`config.mk`:
```
export PLATFORM = ihp-sg13g2
export DESIGN_NAME = acm_pipe_buffer
export DESIGN_NICKNAME = d
export VERILOG_FILES = /design/src/rtl/acm_pipe_buffer_pkg.sv /design/src/rtl/acm_fifo_ram.sv /design/src/rtl/acm_pipe_buffer.sv
export SDC_FILE = /design/constraint.sdc
export NUM_CORES = 2
export LEC_CHECK = 0
export ABC_AREA = 1
export BUFFER_PORTS_ARGS = -buffer_cell sg13g2_buf_4
export CELL_PAD_IN_SITES_DETAIL_PLACEMENT = 0
export CELL_PAD_IN_SITES_GLOBAL_PLACEMENT = 1
export CORE_MARGIN = 25
export CORE_UTILIZATION = 40
export DETAILED_ROUTE_END_ITERATION = 8
export PLACE_DENSITY = 0.72
export SYNTH_ARGS = -nofsm -noshare
export SYNTH_HDL_FRONTEND = slang
export SYNTH_HIERARCHICAL = 1
export SYNTH_SLANG_ARGS = --single-unit
```
`constraint.sdc`:
```
create_clock -name clk_usb -period 2.7 [get_ports clk_usb]
set_clock_uncertainty 0.2 [all_clocks]
set_input_delay 0 -clock clk_usb [delete_from_list [all_inputs] [get_ports clk_usb]]
set_output_delay 0 -clock clk_usb [all_outputs]
set_load 0.05 [all_outputs]
```
`src/rtl/acm_pipe_buffer_pkg.sv`:
```
// Shared types and constants for the buffered muacm OUT->IN pipe bridge.
package acm_pipe_buffer_pkg;

  localparam logic [7:0] EOL_DEFAULT    = 8'h0A;
  localparam logic [7:0] ASCII_UPPER_LO = 8'h41;
  localparam logic [7:0] ASCII_UPPER_HI = 8'h5A;
  localparam logic [7:0] ASCII_LOWER_LO = 8'h61;
  localparam logic [7:0] ASCII_LOWER_HI = 8'h7A;
  localparam logic [7:0] ASCII_CASE_BIT = 8'h20;

  typedef enum logic [2:0] {
    ST_IDLE,
    ST_STREAM,
    ST_LINE,
    ST_DRAIN,
    ST_FLUSH
  } state_t;

  function automatic logic [7:0] swap_case(input logic [7:0] b);
    if ((b >= ASCII_UPPER_LO && b <= ASCII_UPPER_HI) ||
        (b >= ASCII_LOWER_LO && b <= ASCII_LOWER_HI))
      return b ^ ASCII_CASE_BIT;
    return b;
  endfunction

endpackage

```
`src/rtl/acm_fifo_ram.sv`:
```
// Simple dual-port byte RAM with a registered read port, shaped to map onto iCE40 EBR.
module acm_fifo_ram #(
  parameter int DEPTH = 256
) (
  input  logic                     clk_usb,
  input  logic                     we,
  input  logic [$clog2(DEPTH)-1:0] waddr,
  input  logic [7:0]               wdata,
  input  logic                     re,
  input  logic [$clog2(DEPTH)-1:0] raddr,
  output logic [7:0]               rdata
);

  logic [7:0] mem [DEPTH];

  always_ff @(posedge clk_usb) begin
    if (we) mem[waddr] <= wdata;
    if (re) rdata <= mem[raddr];
  end

endmodule

```
`src/rtl/acm_pipe_buffer.sv`:
```
// Buffered loopback between the muacm OUT and IN pipes: RAM FIFO, optional case swap,
// and an optional line-buffered release with explicit flush and idle timeout.
module acm_pipe_buffer
  import acm_pipe_buffer_pkg::*;
#(
  parameter int         DEPTH         = 256,
  parameter int         LINE_MODE     = 0,
  parameter logic [7:0] EOL           = EOL_DEFAULT,
  parameter int         CASE_SWAP     = 0,
  parameter int         FLUSH_TIMEOUT = 4800
) (
  input  logic                   clk_usb,
  input  logic                   rst_usb,
  input  logic [7:0]             out_data,
  input  logic                   out_last,
  input  logic                   out_valid,
  output logic                   out_ready,
  output logic [7:0]             in_data,
  output logic                   in_last,
  output logic                   in_valid,
  input  logic                   in_ready,
  output logic                   in_flush_now,
  output logic                   in_flush_time,
  output logic [$clog2(DEPTH):0] level,
  output logic [$clog2(DEPTH):0] lines
);

  localparam int AW   = $clog2(DEPTH);
  localparam int LW   = AW + 1;
  localparam int TO_W = (FLUSH_TIMEOUT > 1) ? $clog2(FLUSH_TIMEOUT) : 1;
  localparam logic [TO_W-1:0] TO_MAX = TO_W'((FLUSH_TIMEOUT > 0) ? FLUSH_TIMEOUT - 1 : 0);

  state_t          state;
  logic [AW-1:0]   wr_ptr, rd_ptr;
  logic [LW-1:0]   drain_left;
  logic [LW-1:0]   in_ram;
  logic [TO_W-1:0] to_cnt;
  logic            stop;
  logic            push, pop, full, push_eol, pop_eol;
  logic            release_ok, out_load, ram_re, to_run, to_hit;
  logic            vld_p0, eol_p0, last_p0;
  logic [7:0]      ram_q_p0, data_p0;
  logic            eol_p1;
  logic            unused_out_last;

  assign unused_out_last = out_last;

  assign full      = (level == LW'(DEPTH));
  assign out_ready = !full;
  assign push      = out_valid && out_ready;
  assign pop       = in_valid && in_ready;
  assign push_eol  = push && (out_data == EOL);
  assign pop_eol   = pop && eol_p1;
  assign in_flush_time = (LINE_MODE == 0);

  // Bytes still sitting in RAM, not yet in the read register or the output register
  assign in_ram = level - LW'(vld_p0) - LW'(in_valid);

  assign release_ok = (state == ST_STREAM) ||
                      (((state == ST_LINE) || (state == ST_DRAIN)) && !stop);
  assign out_load   = vld_p0 && (!in_valid || in_ready) && release_ok;
  assign ram_re     = (in_ram != '0) && (!vld_p0 || out_load);

  assign to_run = (state == ST_IDLE) && (level != '0) && (lines == '0);
  assign to_hit = (FLUSH_TIMEOUT != 0) && to_run && (to_cnt == TO_MAX);

  acm_fifo_ram #(.DEPTH(DEPTH)) u_ram (
    .clk_usb (clk_usb),
    .we      (push),
    .waddr   (wr_ptr),
    .wdata   (out_data),
    .re      (ram_re),
    .raddr   (rd_ptr),
    .rdata   (ram_q_p0)
  );

  // Stage p0: RAM read register; the EOL test sees the byte before any case swap
  assign data_p0 = (CASE_SWAP != 0) ? swap_case(ram_q_p0) : ram_q_p0;
  assign eol_p0  = (ram_q_p0 == EOL);
  assign last_p0 = (LINE_MODE != 0) &&
                   (eol_p0 || ((state == ST_DRAIN) && (drain_left == LW'(1))));

  always_ff @(posedge clk_usb or posedge rst_usb) begin
    if (rst_usb) begin
      wr_ptr   <= '0;
      rd_ptr   <= '0;
      level    <= '0;
      lines    <= '0;
      vld_p0   <= 1'b0;
      in_valid <= 1'b0;
      in_data  <= '0;
      in_last  <= 1'b0;
      eol_p1   <= 1'b0;
    end else begin
      if (push)   wr_ptr <= wr_ptr + AW'(1);
      if (ram_re) rd_ptr <= rd_ptr + AW'(1);
      case ({push, pop})
        2'b10:   level <= level + LW'(1);
        2'b01:   level <= level - LW'(1);
        default: level <= level;
      endcase
      case ({push_eol, pop_eol})
        2'b10:   lines <= lines + LW'(1);
        2'b01:   lines <= lines - LW'(1);
        default: lines <= lines;
      endcase
      if (ram_re)        vld_p0 <= 1'b1;
      else if (out_load) vld_p0 <= 1'b0;
      // Stage p1: output register, refilled on the same edge it drains
      if (out_load) begin
        in_valid <= 1'b1;
        in_data  <= data_p0;
        in_last  <= last_p0;
        eol_p1   <= eol_p0;
      end else if (pop) begin
        in_valid <= 1'b0;
        in_last  <= 1'b0;
        eol_p1   <= 1'b0;
      end
    end
  end

  always_ff @(posedge clk_usb or posedge rst_usb) begin
    if (rst_usb) begin
      state        <= ST_IDLE;
      in_flush_now <= 1'b0;
      drain_left   <= '0;
      stop         <= 1'b0;
    end else begin
      in_flush_now <= 1'b0;
      case (state)
        ST_IDLE: begin
          stop <= 1'b0;
          if (LINE_MODE == 0) begin
            state <= ST_STREAM;
          end else if (lines != '0) begin
            state <= ST_LINE;
          end else if (full || to_hit) begin
            state      <= ST_DRAIN;
            drain_left <= level;
          end
        end
        ST_STREAM: state <= ST_STREAM;
        ST_LINE, ST_DRAIN: begin
          if (out_load) begin
            if (last_p0) stop <= 1'b1;
            if (state == ST_DRAIN) drain_left <= drain_left - LW'(1);
          end
          if (pop && in_last) begin
            state        <= ST_FLUSH;
            in_flush_now <= 1'b1;
          end
        end
        ST_FLUSH: state <= ST_IDLE;
        default:  state <= ST_IDLE;
      endcase
    end
  end

  always_ff @(posedge clk_usb or posedge rst_usb) begin
    if (rst_usb)                          to_cnt <= '0;
    else if (push || !to_run || to_hit)   to_cnt <= '0;
    else                                  to_cnt <= to_cnt + TO_W'(1);
  end

endmodule
```
### Yosys cells after proc, flatten, opt, wreduce, memory -nomap -nowiden

Memory sizes are Yosys's and may differ from the RTL's. A register that Yosys moved wholly into a read port is not among the register bits.
Index checks and enable logic that the tools add are counted.
Widths: inputs -> output; s select.

| cells by class | value |
|---|---|
| reduce and logical (&&, ||, !) cells | 23 |
| multiplexer cells | 14 |
| add/subtract/negate cells | 8 |
| eq/ne operators | 11 |

Operator list:

| operator | number |
|---|---|
| $pmux 9 s2 | 2 |
| $add 9x1->9 const B | 2 |
| $sub 9x1->9 | 2 |
| $sub 9x1->9 const B | 2 |
| $add 8x1->8 const B | 2 |
| $eq 8x4->1 const B | 2 |
| $mux 1 | 10 |
| $eq 9x9->1 const B | 1 |
| $reduce_bool 9->1 | 1 |
| $logic_and 1x1->1 | 8 |
| $reduce_bool 2->1 | 4 |
| $eq 3x2->1 const B | 2 |
| $pmux 3 s2 | 1 |
| $eq 2x1->1 const B | 2 |
| $eq 2x2->1 const B | 2 |
| $logic_or 1x1->1 | 4 |
| $reduce_or 2->1 | 2 |
| $eq 3x1->1 const B | 1 |
| $logic_not 1->1 | 3 |
| $logic_not 3->1 | 1 |
| $mux 3 | 1 |
| $ne 2x2->1 const B | 1 |

| word-level totals | value |
|---|---|
| bits in writable memories | 2048 |
| register bits after elaboration | 50 |
| logic and storage cells | 68 |
| input port bits | 13 |
| output and inout port bits | 31 |
| memories kept | 1 |

Memories:

| name | depth | width | rd ports | clocked after Yosys merged registers in | wr ports | RTL line | source |
|---|---|---|---|---|---|---|---|
| u_ram.mem | 256 | 8 | 1 | 1 | 1 | acm_fifo_ram.sv:14 | `logic [7:0] mem [DEPTH];` |

### Logic depth before layout (Yosys ltp)

| logic depth | value |
|---|---|
| depth after elaboration | 7 |
| gate-level depth with buffers | 19 |
| mapped depth without buffers | 19 |

### By module

The synthesis kept the hierarchy.

Modules (own cells, without submodules):

| module | sequential area each (um^2) | instances | area an instance (um^2) | cells each |
|---|---|---|---|---|
| acm_fifo_ram | 100721.0 | 1 | 195478.0 | 12065 |
| acm_pipe_buffer | 2253.5 | 1 | 4528.7 | 298 |

### Worst setup path after synthesis

Ideal clock, no wire load.

| timing path | value |
|---|---|
| path kind | register to register |
| start | register level[0] |
| end | register level[8] |
| period minus slack after synthesis | 2078 ps |
| stages on the path, launching flop included | 15 |
| required time | 2370 ps |
| library setup time | 130 ps |
| buffers on the path | 0 |
| data arrival time | 1748 ps |
| path slack | 622 ps |
| path through | dfrbpq_1 nor2_2 nand2_1 nor2b_2 nand2_2 nand2_2 nand2_2 xnor2_1 nand2_1 o21ai_1 nand3b_1 o21ai_1 nand4_1 o21ai_1 xor2_1 |

| on the way | value |
|---|---|
| word-level cells in the longest chain between the ends | 5 |
| elaborated cells on any way between the ends | 9 |
| classes of those cells | 2 x add/sub; 3 x eq/ne; 1 x mux; 3 x reduce/logical |

RTL lines:

| item | RTL line | source |
|---|---|---|
| start: declaration | acm_pipe_buffer.sv:24 | `output logic [$clog2(DEPTH):0] level,` |
| start signal: assignment | acm_pipe_buffer.sv:98 | `2'b10: level <= level + LW'(1);` |
| start signal: assignment | acm_pipe_buffer.sv:99 | `2'b01: level <= level - LW'(1);` |
| start signal: assignment | acm_pipe_buffer.sv:100 | `default: level <= level;` |
| $eq 9x9->1 (*) | acm_pipe_buffer.sv:48 | `assign full = (level == LW'(DEPTH));` |
| $logic_not 1->1 (*) | acm_pipe_buffer.sv:49 | `assign out_ready = !full;` |
| net out_ready | acm_pipe_buffer.sv:17 | `output logic out_ready,` |
| $logic_and 1x1->1 (*) | acm_pipe_buffer.sv:50 | `assign push = out_valid && out_ready;` |
| $eq 2x1->1 or $eq 2x2->1 (tied branches) | acm_pipe_buffer.sv:97 | `case ({push, pop})` |
| $pmux 9 s2 or $reduce_bool 2->1 (tied branches) | - |  |

Mark *: on every way through the listed nets, which the timed path passes. The rest lies on a longest branch.
A chain may end at the register's enable or synchronous reset.

==> flow_summary_export.csv <==
group,metric,value,unit
floorplanning,dieWidth,757.1,um
synthesis,ys_seq_area_share,51.49,%
final_layout,multi_input_area,71550,um^2
route,detail-route-antenna-nets,0,
sta,slew_headroom,66.03,%
place,placed_cell_area,209000,um^2
worst_setup_path,slowest_delay,0.27,ns
power,ir_drop,24.55,mV
route,drt-initial-drc-count,4570,
cts,cts_tree,"done",
floorplanning,rows,186,
flow_run,maxCapViolCount,0,
global_routing,antenna_found_initial,12,
route,dr_total_vias,88840,
worst_setup_path,path_delay_family,"simple AND/OR/NAND/NOR gates",
sta,fin_crit_sh,98.35,%
global_routing,grt_pass1_vias,88650,
synthesis,synth.avg_cell_area,16.18,um^2
floorplanning,num_io_pins,44,
synthesis,synth_top_cell_by_area,"dfrbpq_1",
sta,worst_pin_slew,0.8517,ns
worst_setup_path,cpMostUsedCell,"nand3_1",
synthesis,synth-seq-cells,2102,
cts,h-tree-depth,6,
power,leakagePower,18000,nW
route,viasPerCell,5.740,
global_routing,grt_pass1_wl,666700,um
min_path,min_path_type,"reg2reg",
sta,hold_viol,0,
final_layout,nNetsFinal,15464,
final_layout,final_cells,15478,
synthesis,synth.top_cell.area_share,51.49,%
cts,clk_latency,0.47,ns
cts,cts_buffers,344,
sta,period_needed,2.655,ns
worst_setup_path,r2r_start,"rd_ptr[0]",
synthesis,synthTopCellsByArea,"dfrbpq_1 51%, nand2_1 12%, o21ai_1 11%",
sta,grt_setup_unrepaired,"true",
place,dp.cells,15091,
floorplanning,dieArea,573200,um^2
worst_setup_path,slowest_stage,"nand3_1",
worst_setup_path,worst-path-max-fanout,8,
place,post-place-ws,-0.0008302,ns
cts,cts-root-buf,"buf_16",
final_layout,register_area,103000,um^2
sta,final-max-slew-violation-count,0,
synthesis,synth_area,200000,um^2
route,wl_per_cell,29.55,um
place,numPortBuffers,39,
place,hpwl,348500,um
worst_setup_path,worstSetupEndpointType,"flip-flop",
route,drc,0,
floorplanning,taps,0,
worst_setup_path,required,2.85,ns
floorplanning,core_area,496800,um^2
min_path,holdPathStages,2,
synthesis,yosysUniqueCellTypes,35,
sta,max_freq,376.6,MHz
final_layout,layout.cells.most_common_list,"3389 x nand2_1, 2375 x o21ai_1, 2100 x dfrbpq_1",
final_layout,fin_area,226100,um^2
power,p_per_area,460.6,nW/um^2
route,drtPass1Iterations,5,
final_layout,final_common_cell,"nand2_1",
final_layout,area_growth_syn_to_layout,13.04,%
global_routing,grt_max_degree,17,
worst_setup_path,crit_arrival,2.80,ns
synthesis,synthCells,12363,
status,violations,"fanout limit",
global_routing,overflow,0,
sta,drv_fanout,2,
floorplanning,initial_core_util,40.26,%
worst_setup_path,r2r_end,"u_ram/rdata[6]",
global_routing,grt_usage,9.912,%
worst_setup_path,r2r_cells,15,
route,totalWireLength,457300,um
final_layout,post-route-util,45.51,%
worst_setup_path,worstPathCellList,"buf_4 > buf_8 > buf_2 > buf_1 > nand3_1 > nand3_1 > nand3_1 > nand3_1 > nand3_1 > nand3_1 > buf_2 > nand3_1 > buf_1 > nand3_1 > nand2_1",
cts,clk_pin_slew,0.03,ns
worst_setup_path,path_class,"reg2reg",
synthesis,ys.flop_type,"dfrbpq_1",
min_path,worstHoldStart,"u_ram/mem[135][2]",
final_layout,fillCellCount,29933,
place,gp_congestion,0.4715,
sta,finalSetupViolCount,0,
final_layout,drive_gt1_share,6.186,%
worst_setup_path,startpoint_type,"flip-flop",
cts,clock-sinks,2102,
worst_setup_path,crit_buf_inv,6,
synthesis,ys_warn_count,4,
min_path,hold_end,"u_ram/mem[135][2]",
cts,cts_buffer_depth,4,
floorplanning,die_h,757.1,um
sta,setup_ws,0.04460,ns
status,outcome,"finished with violations",
worst_setup_path,r2r_slack,0.04,ns
[through the flow]
| step | hold WS (ns) | TNS [ns] | power (W) |
|---|---|---|---|
| finish | 0.08260 | 0 | 0.1041 |
| global route | 0.03261 | -0.05379 | 0.1085 |
| CTS | 0.01631 | -0.1095 | 0.1041 |
| detailed placement | -0.02132 | -0.001026 | 0.07436 |
| global placement | -0.02885 | -0.03536 | 0.07428 |
| floorplan | -0.1180 | 0 | 0.06891 |
[synthesized netlist by cell type, types with 91 or more instances]
cell	n
nand2_1	3401
inv_1	419
dfrbpq_1	2102
o21ai_1	2375
a21oi_1	371
nand3_1	1446
buf_4	449
nor2_1	229
nand2b_1	476
nand3b_1	91
buf_8	448
buf_1	241
[worst max path at each step]
stage / start / endpoint / cells after the start
2_1_floorplan: level[0] / level[8] / 14
3_3_place_gp: rd_ptr[0] / u_ram/rdata[7] / 16
3_5_place_dp: rd_ptr[0] / u_ram/rdata[0] / 15
4_1_cts: level[0] / u_ram/mem[12][1] / 14
5_1_grt: rd_ptr[0] / u_ram/rdata[0] / 14
6_report: rd_ptr[0] / u_ram/rdata[6] / 15
[area by class of cell]
class                           instances  share of cell area, %
Antenna cell                            7                0.01685
Clock inverter                          1               0.003210
Timing Repair Buffer                 1981                  7.787
Inverter                              429                  1.066
Sequential cell                      2102                  45.55
Clock buffer                          365                  7.323
Multi-Input combinational cell       8533                  31.65
Tie cell                             2060                  6.613
[registers in the layout (all words and copies together), names as in the netlist]
signal       flops
u_ram/mem     2048
level            9
lines            9
in_data          8
rd_ptr           8
u_ram/rdata      8
wr_ptr           8
eol_p1           1
in_valid         1
state            1
vld_p0           1
[worst reg2reg max path, delay by kind of cell (launching register included)]
kind	cells	stage delay, ns
buf+inv	6	0.84
flops	1	0.25
simple gates	9	1.25
[metal layers]
layer | up-vias | GRT usage [%] | wire, um
Metal1 | 46392 | - | -
Metal5 | - | 0.06681 | 1102
Metal3 | 1605 | 17.21 | 215200
Metal4 | 42 | 0.1375 | 13430
Metal2 | 40801 | 22.67 | 227600
[power breakdown]
part           internal, W  switching (W)
Clock               0.0197         0.0101
Sequential          0.0464        0.00117
Combinational      0.00899         0.0178
Total               0.0751         0.0290
[cell families after synthesis]
group	count (synthesis)	synth area share (%)
other	3	0.01089
flip-flops	2102	51.49
AND/OR/NAND/NOR	5744	22.96
multiplexers	4	0.03629
buffers and inverters	1725	12.77
XOR/XNOR	35	0.2540
AO/OA/AOI/OAI	2750	12.48
[what timing repair did]
item	CTS	global route
gates resized for setup	3	70
setup buffers	0	1
pin swaps	3	23
endpoints found under the hold margin	260	0
hold buffers	14	0
setup endpoints to repair	8	137
Power figures use the tool's default switching activity.
